`src/rtl/addsub_pipe_if.sv`:
```
// Operand/result handshake bundle for addsub_pipe.
// The master drives operands and out_ready; the slave returns results and in_ready.
interface addsub_pipe_if #(
    parameter int WIDTH = 8
);
    logic [WIDTH-1:0] in1;
    logic [WIDTH-1:0] in2;
    logic             op;
    logic             sgn;
    logic             in_valid;
    logic             in_ready;
    logic [WIDTH-1:0] out;
    logic             carry;
    logic             ovf;
    logic             out_valid;
    logic             out_ready;

    modport master (
        output in1, in2, op, sgn, in_valid, out_ready,
        input  in_ready, out, carry, ovf, out_valid
    );

    modport slave (
        input  in1, in2, op, sgn, in_valid, out_ready,
        output in_ready, out, carry, ovf, out_valid
    );
endinterface

```
`src/rtl/addsub_pipe.sv`:
```
// Two-stage add/subtract pipeline with signed/unsigned flags, optional saturation,
// a whole-pipe stall on output backpressure and a delivered-result counter.
module addsub_pipe #(
    parameter int WIDTH = 8,
    parameter int SAT   = 0,
    parameter int CNT_W = 16
) (
    input  logic             clk,
    input  logic             rst,
    addsub_pipe_if.slave     bus,
    output logic [CNT_W-1:0] txn_count
);
    localparam logic [WIDTH-1:0] SMAX = {1'b0, {(WIDTH-1){1'b1}}};
    localparam logic [WIDTH-1:0] SMIN = {1'b1, {(WIDTH-1){1'b0}}};

    logic [WIDTH-1:0] a_q;
    logic [WIDTH-1:0] b_q;
    logic             op_q;
    logic             sgn_q;
    logic             v1;

    logic             stall;
    logic [WIDTH:0]   res;
    logic             sovf;
    logic             c_n;
    logic             o_n;
    logic [WIDTH-1:0] r_n;

    assign stall        = bus.out_valid & ~bus.out_ready;
    assign bus.in_ready = ~stall;

    always_comb begin
        res  = op_q ? ({1'b0, a_q} - {1'b0, b_q}) : ({1'b0, a_q} + {1'b0, b_q});
        c_n  = res[WIDTH];
        sovf = op_q ? ((a_q[WIDTH-1] != b_q[WIDTH-1]) && (res[WIDTH-1] != a_q[WIDTH-1]))
                    : ((a_q[WIDTH-1] == b_q[WIDTH-1]) && (res[WIDTH-1] != a_q[WIDTH-1]));
        o_n  = sgn_q ? sovf : c_n;
        r_n  = res[WIDTH-1:0];
        // On signed overflow the true result always carries the sign of in1.
        if ((SAT != 0) && o_n) begin
            if (sgn_q)
                r_n = a_q[WIDTH-1] ? SMIN : SMAX;
            else
                r_n = op_q ? '0 : '1;
        end
    end

    always_ff @(posedge clk) begin
        if (!rst) begin
            a_q           <= '0;
            b_q           <= '0;
            op_q          <= 1'b0;
            sgn_q         <= 1'b0;
            v1            <= 1'b0;
            bus.out       <= '0;
            bus.carry     <= 1'b0;
            bus.ovf       <= 1'b0;
            bus.out_valid <= 1'b0;
            txn_count     <= '0;
        end else begin
            if (bus.out_valid && bus.out_ready)
                txn_count <= txn_count + 1'b1;
            if (!stall) begin
                v1 <= bus.in_valid;
                if (bus.in_valid) begin
                    a_q   <= bus.in1;
                    b_q   <= bus.in2;
                    op_q  <= bus.op;
                    sgn_q <= bus.sgn;
                end
                bus.out_valid <= v1;
                if (v1) begin
                    bus.out   <= r_n;
                    bus.carry <= c_n;
                    bus.ovf   <= o_n;
                end
            end
        end
    end
endmodule

```
`src/flat_wrapper.sv`:
```
// flat-port wrapper written by rule: the top's interface ports become plain ports
module addsub_pipe_flat 
#(
    parameter int WIDTH = 8,
    parameter int SAT   = 0,
    parameter int CNT_W = 16
)
  (clk, rst, txn_count, bus_in1, bus_in2, bus_op, bus_sgn, bus_in_valid, bus_out_ready, bus_in_ready, bus_out, bus_carry, bus_ovf, bus_out_valid);
  addsub_pipe_if #(.WIDTH(WIDTH)) bus_i ();
  input  logic clk;
  input  logic rst;
  output logic [CNT_W-1:0] txn_count;
  input wire logic [$bits(bus_i.in1)-1:0] bus_in1;
  input wire logic [$bits(bus_i.in2)-1:0] bus_in2;
  input wire logic [$bits(bus_i.op)-1:0] bus_op;
  input wire logic [$bits(bus_i.sgn)-1:0] bus_sgn;
  input wire logic [$bits(bus_i.in_valid)-1:0] bus_in_valid;
  input wire logic [$bits(bus_i.out_ready)-1:0] bus_out_ready;
  output wire logic [$bits(bus_i.in_ready)-1:0] bus_in_ready;
  output wire logic [$bits(bus_i.out)-1:0] bus_out;
  output wire logic [$bits(bus_i.carry)-1:0] bus_carry;
  output wire logic [$bits(bus_i.ovf)-1:0] bus_ovf;
  output wire logic [$bits(bus_i.out_valid)-1:0] bus_out_valid;
  assign bus_i.in1 = bus_in1;
  assign bus_i.in2 = bus_in2;
  assign bus_i.op = bus_op;
  assign bus_i.sgn = bus_sgn;
  assign bus_i.in_valid = bus_in_valid;
  assign bus_i.out_ready = bus_out_ready;
  assign bus_in_ready = bus_i.in_ready;
  assign bus_out = bus_i.out;
  assign bus_carry = bus_i.carry;
  assign bus_ovf = bus_i.ovf;
  assign bus_out_valid = bus_i.out_valid;
  addsub_pipe #(.WIDTH(WIDTH), .SAT(SAT), .CNT_W(CNT_W)) u_core (.clk(clk), .rst(rst), .bus(bus_i), .txn_count(txn_count));
endmodule
```
`config.mk`:
```
export PLATFORM = asap7
export DESIGN_NAME = addsub_pipe_flat
export DESIGN_NICKNAME = d
export VERILOG_FILES = /design/src/rtl/addsub_pipe_if.sv /design/src/rtl/addsub_pipe.sv /design/src/flat_wrapper.sv
export SDC_FILE = /design/constraint.sdc
export NUM_CORES = 1
export LEC_CHECK = 0
export ABC_AREA = 1
export BUFFER_PORTS_ARGS = -buffer_cell BUFx4_ASAP7_75t_R
export CORE_MARGIN = 2
export CORE_UTILIZATION = 30
export CORNER = WC
export DETAILED_ROUTE_END_ITERATION = 8
export PLACE_DENSITY = 0.53
export SETUP_SLACK_MARGIN = 10.0
export SLEW_MARGIN = 25
export SYNTH_ARGS = -nofsm -noshare
export SYNTH_HDL_FRONTEND = slang
export SYNTH_SLANG_ARGS = --single-unit
export TNS_END_PERCENT = 20
```
`constraint.sdc`:
```
# times in ps, capacitances in fF
create_clock -name clk -period 780 [get_ports clk]
set_input_delay 156 -clock clk [delete_from_list [all_inputs] [get_ports clk]]
set_output_delay 156 -clock clk [all_outputs]
set_load 5 [all_outputs]
```
==> results.py, run 1 <==
metrics = {
    "global_routing": {
        "grtUsageTotal_pct": 4.01,
        "overflow": 0,
        "grt_pass1_wl_um": 1360,
        "grt_start_max_net_pins": 32,
        "grt_pass1_vias": 2718,
    },
    "setup_path": {
        "crit_path_end_kind": "register",
        "path_class": "reg -> reg",
        "worst-path-max-fanout": 5,
        "critPathRequiredTime_ps": 842,
        "crit-reg2reg-launch": "u_core.b_q[0]",
        "r2r_cells": 14,
        "startpoint_type": "register",
        "cp.arrival_ps": 690,
        "r2r_end": "u_core.bus.ovf",
        "rrSetupSlack_ps": 152,
    },
    "floorplanning": {
        "rows": 43,
        "fp.dieH_um": 16.0,
        "die_x_um": 16.0,
        "dieArea_um2": 255,
        "initial_core_util_pct": 31.2,
        "core_um2": 138,
        "ioPinCount": 50,
    },
    "clocking": {
        "clock-sinks": 46,
        "postCtsSetupRepairBufs": 0,
        "cts_tree": "done",
        "clockBufferDepth": 2,
        "htree_num_levels": 2,
        "cts_resized": 0,
        "cts-root-buf": "BUFx4",
        "clkTransAtPathRegs_ps": 43,
        "numCtsBuffers": 5,
        "cts_hold_buf": 0,
        "clock_latency_ps": 86,
    },
    "timing": {
        "holdWs_ps": 78.0,
        "worst_pin_slew_ps": 172,
        "setup_viol": 0,
        "max_freq_mhz": 1590,
        "timing.final.crit_period_ps": 628,
        "slew_headroom_pct": 46.1,
        "fin_skew_ps": 5.10,
        "slew_violations": 0,
        "fin_crit_sh_pct": 80.5,
        "fin_setup_tns_ps": 0,
        "grt_setup_unrepaired": "false",
        "hold_viol": 0,
    },
    "final_layout": {
        "seqCellArea_um2": 13.4,
        "num_antenna_cells": 0,
        "drive_gt1_share_pct": 35.2,
        "multiInputGateArea_um2": 25.6,
        "fillers": 699,
        "fin_area_um2": 50.6,
        "final_cells": 487,
        "final_nets": 424,
        "area_growth_pct": 17.7,
    },
    "synthesis": {
        "yosys_warnings": 1,
        "ys_top_cells_by_count": "INVx1, OA21x2, DFFHQNx1, AOI21x1",
        "synth.top_cell.area_share_pct": 31.2,
        "synthFlopType": "DFFHQNx1",
        "postSynth.asyncResetShare_pct": 0,
        "synth.area.top_cells": "DFFHQNx1, OA21x2, AOI21x1, INVx1, NAND2x1",
        "yosys.area.top_type": "DFFHQNx1",
        "avgSynthCellArea_um2": 0.121,
        "syn-cell-area_um2": 43.0,
        "seq_area_frac_synth_pct": 31.2,
        "syn_inst": 355,
        "synthesis.nets": 379,
        "synth-seq-cells": 46,
        "yosysUniqueCellTypes": 27,
    },
    "routing": {
        "wirelength_um": 842,
        "drc_errors": 0,
        "drtIter0Drc": 47,
        "first_pass_iters": 2,
        "avgRoutedWirePerCell_um": 1.73,
        "vias": 2884,
        "drt-vias-per-instance": 5.92,
        "ant_nets": 0,
    },
    "flow_run": {
        "drv_cap": 0,
    },
    "hold_path": {
        "hold_end": "u_core.bus.out[2]",
        "min_from": "u_core.bus.out[2]",
        "hold_depth": 1,
        "hold_class": "reg -> reg",
    },
    "placed_design": {
        "gp_congestion": 0.552,
        "dpl_cell_area_um2": 49.5,
        "portBuffers": 49,
        "dp_cells": 479,
        "hpwl_um": 687,
    },
    "status": {
        "outcome": "finished clean",
    },
    "power": {
        "pwr_density_cell_mw_per_mm2": 2970,
        "p_leak_nw": 634,
        "peakVddDrop_uv": 945,
    },
}
## sequential cells by signal, summed over array words and instances (netlist names)
register and cells:
u_core.a_q 8, u_core.b_q 8, u_core.bus.carry 1, u_core.bus.out 8, u_core.bus.out_valid 1, u_core.bus.ovf 1, u_core.op_q 1, u_core.sgn_q 1
u_core.txn_count 16, u_core.v1 1
## layout make-up
type	count	area share, %
sequential	46	26.5
timing repair buffer	51	10.4
multi-input combinational	235	50.5
inverter	61	5.45
clock inverter	1	0.144
tap	86	4.96
clock buffer	7	2.02
## stage by stage
stage / setup WS [ps] / util [%] / power (mW)
after global placement: 166 / 35.7 / 0.113
after floorplan: 207 / - / 0.105
after CTS: 149 / 36.7 / 0.151
after global routing: 126 / 36.7 / 0.155
final: 152 / 36.7 / 0.150
after detailed placement: 155 / 35.9 / 0.113
## report_power, final
| part | total, mW | internal, mW | switching, mW |
|---|---|---|---|
| registers | 0.0618 | 0.0584 | 0.00328 |
| logic | 0.0488 | 0.0217 | 0.0265 |
| clock network | 0.0394 | 0.0205 | 0.0189 |
## placed cells by master, fill, tap and decap left out
cell      netlist  final
INVx1          56     56
OA21x2         56     56
BUFx4           0     54
DFFHQNx1       46     46
AOI21x1        36     36
NOR2x1         28     28
NAND2x1        28     28
OAI21x1        21     21
AO21x1         13     13
NAND3x1        12     12
AND3x1          9      9
AND2x2          8      8
XOR2x2          8      8
NOR3x1          7      7
INVx2           4      4
INVx3           1      2
FAx1            2      2
BUFx4f          1      2
NAND2x2         1      1
NOR2x2          1      1
XNOR2x2         1      1
OR3x1           1      1
OR2x2           1      1
MAJx2           1      1
XOR2x1          1      1
BUFx24          0      1
BUFx2           9      1
## routing by layer
| metal | wire (um) | vias to the layer above | part of all wire, % | global-route usage [%] |
|---|---|---|---|---|
| M1 | - | 1231 | - | - |
| M2 | 376 | 1531 | 45 | 9.24 |
| M3 | 375 | 100 | 45 | 7.32 |
| M4 | 64 | 22 | 7.6 | 1.89 |
| M5 | 24 | 0 | 2.9 | 1.15 |
| M6 | 0 | 0 | 0 | 0 |
| M7 | 0 | - | 0 | 0 |
## logic make-up (layout without fill, tap and decap cells)
logic type | after synthesis | in the layout | share of synthesized area (%)
buffers and inverters | 74 | 120 | 9.30
flip-flops | 46 | 46 | 31.2
AO/OA/AOI/OAI | 126 | 126 | 31.4
XOR/XNOR | 10 | 10 | 3.77
adder cells (fa/ha/maj) | 3 | 3 | 1.26
AND/OR/NAND/NOR | 96 | 96 | 23.0
## how the worst max path moves through the flow
stage	startpoint	endpoint	slack [ps]	cells past startpoint
2_1_floorplan	u_core.b_q[1]	u_core.bus.ovf	207	14
3_3_place_gp	u_core.op_q	u_core.bus.ovf	166	13
3_5_place_dp	u_core.op_q	u_core.bus.ovf	155	13
4_1_cts	u_core.op_q	u_core.bus.ovf	149	13
5_1_grt	u_core.op_q	u_core.bus.ovf	126	13
6_report	u_core.b_q[0]	u_core.bus.ovf	152	14
## worst max-delay path, cell delays in order, from the launching register on
cell,delay (ps)
DFFHQNx1,122
INVx1,55
OAI21x1,27
AO21x1,41
OA21x2,29
FAx1,42
INVx1,41
FAx1,56
INVx1,30
NAND3x1,29
OAI21x1,24
AOI21x1,36
OR2x2,40
AOI21x1,15
AOI21x1,17
No activity file was read; power rests on OpenSTA's default activity.
==> run 2, diff against run 1 <==
==> constraint.sdc (replaced) <==
# times in ps, capacitances in fF
create_clock -name clk -period 580 [get_ports clk]
set_input_delay 116 -clock clk [delete_from_list [all_inputs] [get_ports clk]]
set_output_delay 116 -clock clk [all_outputs]
set_load 5 [all_outputs]
==> results.py, run 2 (synthesized netlist as in run 1, its figures left out) <==
metrics = {
    "status": {
        "outcome": "finished clean",
    },
    "final_layout": {
        "fillers": 704,
        "area_growth_pct": 19.4,
        "final_nets": 435,
        "largest_reg_flops": 16,
        "drive_gt1_share_pct": 37.4,
        "regMostFlops": "u_core.txn_count",
        "utilization_pct": 37.2,
        "final_common_cell": "OA21x2",
        "num_antenna_cells": 0,
        "layout_common_cells": "OA21x2, INVx1, BUFx4",
    },
    "routing": {
        "drt-vias-per-instance": 5.86,
        "ant_nets": 0,
        "avgRoutedWirePerCell_um": 1.75,
        "vias": 2920,
        "first_pass_iters": 2,
        "drc_errors": 0,
        "wirelength_um": 870,
        "drtIter0Drc": 47,
    },
    "setup_path": {
        "crit-reg2reg-launch": "u_core.b_q[0]",
        "cp.arrival_ps": 627,
        "r2r_cells": 13,
        "critPathRequiredTime_ps": 660,
        "rrSetupSlack_ps": 33,
        "worst-path-max-fanout": 6,
        "crit_family": "simple AND/OR/NAND/NOR gates",
        "r2r_end": "u_core.bus.ovf",
        "crit_chain": "BUFx2 -> NAND2x2 -> NOR2x1 -> AOI21x1 -> INVx1 -> AOI21x1 -> OAI21x1 -> NAND2x1 -> NOR2x1 -> AOI21x1 -> NAND2x1 -> NAND3x1 -> AOI21x1",
        "crit_slowest_cell": "DFFHQNx1",
        "startpoint_type": "register",
        "worst-path-buf-inv": 2,
        "path_class": "reg -> reg",
        "max_stage_delay_ps": 93,
        "path_common_cell": "AOI21x1",
        "crit_path_end_kind": "register",
    },
    "timing": {
        "slew_violations": 0,
        "timing.final.crit_period_ps": 547,
        "fin_skew_ps": 4.86,
        "fin_crit_sh_pct": 94.2,
        "max_freq_mhz": 1830,
        "worst_pin_slew_ps": 155,
        "slew_headroom_pct": 51.6,
        "fin_setup_tns_ps": 0,
        "hold_viol": 0,
        "grt_setup_unrepaired": "false",
        "setup_viol": 0,
    },
    "power": {
        "p_leak_nw": 647,
        "peakVddDrop_uv": 1760,
        "pwr_density_cell_mw_per_mm2": 3960,
    },
    "clocking": {
        "numCtsBuffers": 5,
        "cts-root-buf": "BUFx4",
        "clkTransAtPathRegs_ps": 41,
        "cts_tree": "done",
        "clockBufferDepth": 2,
        "cts_hold_buf": 0,
        "clock_latency_ps": 84,
        "clock-sinks": 46,
        "htree_num_levels": 2,
    },
    "hold_path": {
        "hold_depth": 2,
        "min_from": "bus_in1[6]",
        "hold_class": "in -> reg",
        "hold_end": "u_core.a_q[6]",
    },
    "global_routing": {
        "grt_use_m4_pct": 2.04,
        "grtUsagem2_pct": 9.20,
        "grtUsageTotal_pct": 4.23,
        "m3_usage_pct": 7.93,
        "grt_pass1_wl_um": 1420,
        "grt.busiest_layer": "M2",
        "grt_start_max_net_pins": 32,
        "overflow": 0,
        "grt_pass1_vias": 2845,
    },
    "floorplanning": {
        "rows": 43,
        "die_x_um": 16.0,
        "initial_core_util_pct": 31.2,
        "fp.dieH_um": 16.0,
        "dieArea_um2": 255,
        "core_um2": 138,
        "ioPinCount": 50,
    },
    "flow_run": {
        "drv_cap": 0,
    },
    "placed_design": {
        "portBuffers": 49,
        "gp_congestion": 0.544,
        "hpwl_um": 693,
    },
}
[run 2: changes by cell type in the layout (fill, tap and decap cells not counted)]
cell,delta
BUFx2,+12
BUFx3,+1
BUFx4f,-2
INVx1,-2
INVx2,+2
[run 2: through the flow]
step / setup slack, ps / total power [mW] / cell area, um2 / hold slack (ps) / cells
final: 33.4 / 0.203 / 51.3 / 73.0 / 498
after detailed placement: 17.3 / 0.153 / 49.8 / 79.9 / 485
after floorplan: 12.5 / 0.142 / 43.0 / 75.6 / 355
after global routing: 9.14 / 0.211 / 51.3 / 67.7 / 498
after global placement: 26.3 / 0.153 / 49.8 / 78.7 / 485
after CTS: 13.5 / 0.204 / 50.9 / 70.9 / 493
[run 2: timing repair]
action	4_1_cts	5_1_grt
hold endpoints to repair	0	0
pin swaps	1	4
setup buffers	0	5
setup endpoints to repair	1	3
resized for setup	0	1
[run 2: layer usage]
layer,routed length [um],share of wire (%)
M3,397,46
M4,65,7.5
M2,369,42
M7,0,0
M6,0,0
M5,38,4.4
[run 2: final cells by class]
| cell class | count | area [um2] | share of cell area, % |
|---|---|---|---|
| flip-flops and latches | 46 | 13.4 | 26.1 |
| repair buffers | 62 | 5.96 | 11.6 |
| clock inverters | 1 | 0.0729 | 0.142 |
| multi-input cells | 235 | 25.6 | 49.8 |
| clock buffers | 7 | 1.02 | 1.99 |
| inverters | 61 | 2.78 | 5.43 |
| well taps | 86 | 2.51 | 4.89 |
[run 2: how the worst max path moves through the flow]
stage	startpoint	to	slack, ps	depth (start not counted)
finish	u_core.b_q[0]	u_core.bus.ovf	33	13
global route	u_core.b_q[0]	u_core.bus.ovf	9	13
detailed placement	u_core.b_q[0]	u_core.bus.ovf	17	14
global placement	u_core.b_q[0]	u_core.bus.ovf	26	14
CTS	u_core.b_q[0]	u_core.bus.ovf	14	14
floorplan	u_core.b_q[0]	u_core.bus.ovf	12	15
[run 2: report_power, final]
group	leakage (nW)	switching [mW]	internal, mW
clock network	20.2	0.0251	0.0276
logic	502	0.0373	0.0304
registers	124	0.00344	0.0785
[run 2: worst register-to-register path, stage delays in order, from the launching register on]
cell and delay, ps:
DFFHQNx1 93, BUFx2 52, NAND2x2 43, NOR2x1 32, AOI21x1 55, INVx1 40, AOI21x1 32, OAI21x1 34
NAND2x1 43, NOR2x1 26, AOI21x1 22, NAND2x1 23, NAND3x1 30, AOI21x1 17
==> run 3, diff against run 2 <==
--- a/config.mk
+++ b/config.mk
@@ -11,6 +11,7 @@
 export CORE_UTILIZATION = 30
 export CORNER = WC
 export DETAILED_ROUTE_END_ITERATION = 8
+export MAX_ROUTING_LAYER = M5
 export PLACE_DENSITY = 0.53
 export SETUP_SLACK_MARGIN = 10.0
 export SLEW_MARGIN = 25
==> constraint.sdc (replaced) <==
# times in ps, capacitances in fF
create_clock -name clk -period 670 [get_ports clk]
set_input_delay 134 -clock clk [delete_from_list [all_inputs] [get_ports clk]]
set_output_delay 134 -clock clk [all_outputs]
set_load 5 [all_outputs]
==> results.py, run 3 (synthesized netlist as in run 1, its figures left out) <==
metrics = {
    "routing": {
        "wirelength_um": 838,
        "drtIter0Drc": 42,
        "drc_errors": 0,
        "ant_nets": 0,
        "first_pass_iters": 2,
        "drt-vias-per-instance": 5.79,
        "avgRoutedWirePerCell_um": 1.71,
        "vias": 2832,
    },
    "timing": {
        "setup_viol": 0,
        "fin_setup_tns_ps": 0,
        "max_freq_mhz": 1760,
        "hold_viol": 0,
        "grt_setup_unrepaired": "false",
        "fin_skew_ps": 5.29,
        "timing.final.crit_period_ps": 568,
        "slew_violations": 0,
        "slew_headroom_pct": 52.8,
        "fin_crit_sh_pct": 84.8,
        "worst_pin_slew_ps": 151,
    },
    "hold_path": {
        "min_from": "u_core.bus.out[2]",
        "hold_end": "u_core.bus.out[2]",
        "hold_depth": 1,
        "hold_class": "reg -> reg",
    },
    "floorplanning": {
        "core_um2": 138,
        "ioPinCount": 50,
        "fp.dieH_um": 16.0,
        "die_x_um": 16.0,
        "rows": 43,
        "dieArea_um2": 255,
        "initial_core_util_pct": 31.2,
    },
    "global_routing": {
        "grtUsageTotal_pct": 5.29,
        "grt_pass1_wl_um": 1380,
        "grt_start_max_net_pins": 32,
        "overflow": 0,
        "grt_pass1_vias": 2815,
    },
    "final_layout": {
        "utilization_pct": 36.7,
        "regMostFlops": "u_core.txn_count",
        "fillers": 699,
        "largest_reg_flops": 16,
        "num_antenna_cells": 0,
        "area_growth_pct": 17.8,
        "final_common_cell": "OA21x2",
        "drive_gt1_share_pct": 35.7,
        "layout_common_cells": "OA21x2, INVx1, BUFx4",
        "final_nets": 426,
    },
    "setup_path": {
        "worst-path-max-fanout": 4,
        "crit_path_end_kind": "register",
        "path_class": "reg -> reg",
        "cp.arrival_ps": 629,
        "crit-reg2reg-launch": "u_core.b_q[0]",
        "r2r_end": "u_core.bus.ovf",
        "critPathRequiredTime_ps": 731,
        "startpoint_type": "register",
        "rrSetupSlack_ps": 102,
        "r2r_cells": 14,
    },
    "power": {
        "p_leak_nw": 635,
        "pwr_density_cell_mw_per_mm2": 3430,
        "peakVddDrop_uv": 1380,
    },
    "clocking": {
        "clock-sinks": 46,
        "postCtsSetupRepairBufs": 0,
        "clkTransAtPathRegs_ps": 41,
        "clock_latency_ps": 83,
        "clockBufferDepth": 2,
        "numCtsBuffers": 5,
        "cts_resized": 0,
        "cts_hold_buf": 0,
        "cts_tree": "done",
        "htree_num_levels": 2,
        "cts-root-buf": "BUFx4",
    },
    "placed_design": {
        "gp_congestion": 0.595,
        "hpwl_um": 681,
        "portBuffers": 49,
    },
    "flow_run": {
        "drv_cap": 0,
    },
    "status": {
        "outcome": "finished clean",
    },
}
==> run 3: cell types whose count changed in the layout (fill, tap and decap cells not counted), sizes merged <==
cell / previous run / this run
BUF: 69 / 60
==> run 3: report_power, final <==
group	internal [mW]	switching, mW
Combinational	0.0253	0.0315
Clock	0.0239	0.0214
Sequential	0.0680	0.00303
Total	0.117	0.0560
==> run 3: worst max-delay path, stage by stage (launching register included) <==
cell and delay [ps]:
DFFHQNx1 87, INVx1 40, OAI21x1 26, AO21x1 36, OA21x2 29, FAx1 40, INVx1 40, FAx1 56
INVx1 30, NAND3x1 28, OAI21x1 25, AOI21x1 36, OR2x2 40, AOI21x1 15, AOI21x1 17
==> run 3: per-stage QoR <==
step | power (mW) | worst slack, ps | cells | hold slack (ps) | area (um2)
global route | 0.181 | 71.0 | 489 | 82.5 | 50.6
global placement | 0.132 | 115 | 481 | 78.0 | 49.5
finish | 0.174 | 102 | 489 | 78.0 | 50.6
detailed placement | 0.132 | 106 | 481 | 79.0 | 49.5
floorplan | 0.123 | 97.3 | 355 | 75.6 | 43.0
CTS | 0.176 | 98.8 | 489 | 79.1 | 50.6
==> run 3: per-layer routing <==
layer,GRT usage (%),wire length [um],vias up
M1,-,-,1234
M2,9.26,368,1488
M3,7.55,376,86
M4,1.95,68,24
M5,1.09,25,0
M6,-,0,0
M7,-,0,-
==> run 3: worst max-delay path by stage <==
stage / from / endpoint / slack (ps) / depth (start not counted)
after floorplan: u_core.b_q[1] / u_core.bus.ovf / 97 / 14
after global placement: u_core.op_q / u_core.bus.ovf / 115 / 12
after detailed placement: u_core.b_q[0] / u_core.bus.ovf / 106 / 14
after CTS: u_core.b_q[0] / u_core.bus.ovf / 99 / 14
after global routing: u_core.b_q[0] / u_core.bus.ovf / 71 / 14
final: u_core.b_q[0] / u_core.bus.ovf / 102 / 14
==> run 3: area by class of cell <==
type / instances / area (um2) / share of cell area, %
clock buffer: 7 / 1.02 / 2.02
sequential: 46 / 13.4 / 26.5
multi-input combinational: 235 / 25.6 / 50.5
timing repair buffer: 53 / 5.29 / 10.5
inverter: 61 / 2.77 / 5.47
tap: 86 / 2.51 / 4.95
clock inverter: 1 / 0.0729 / 0.144
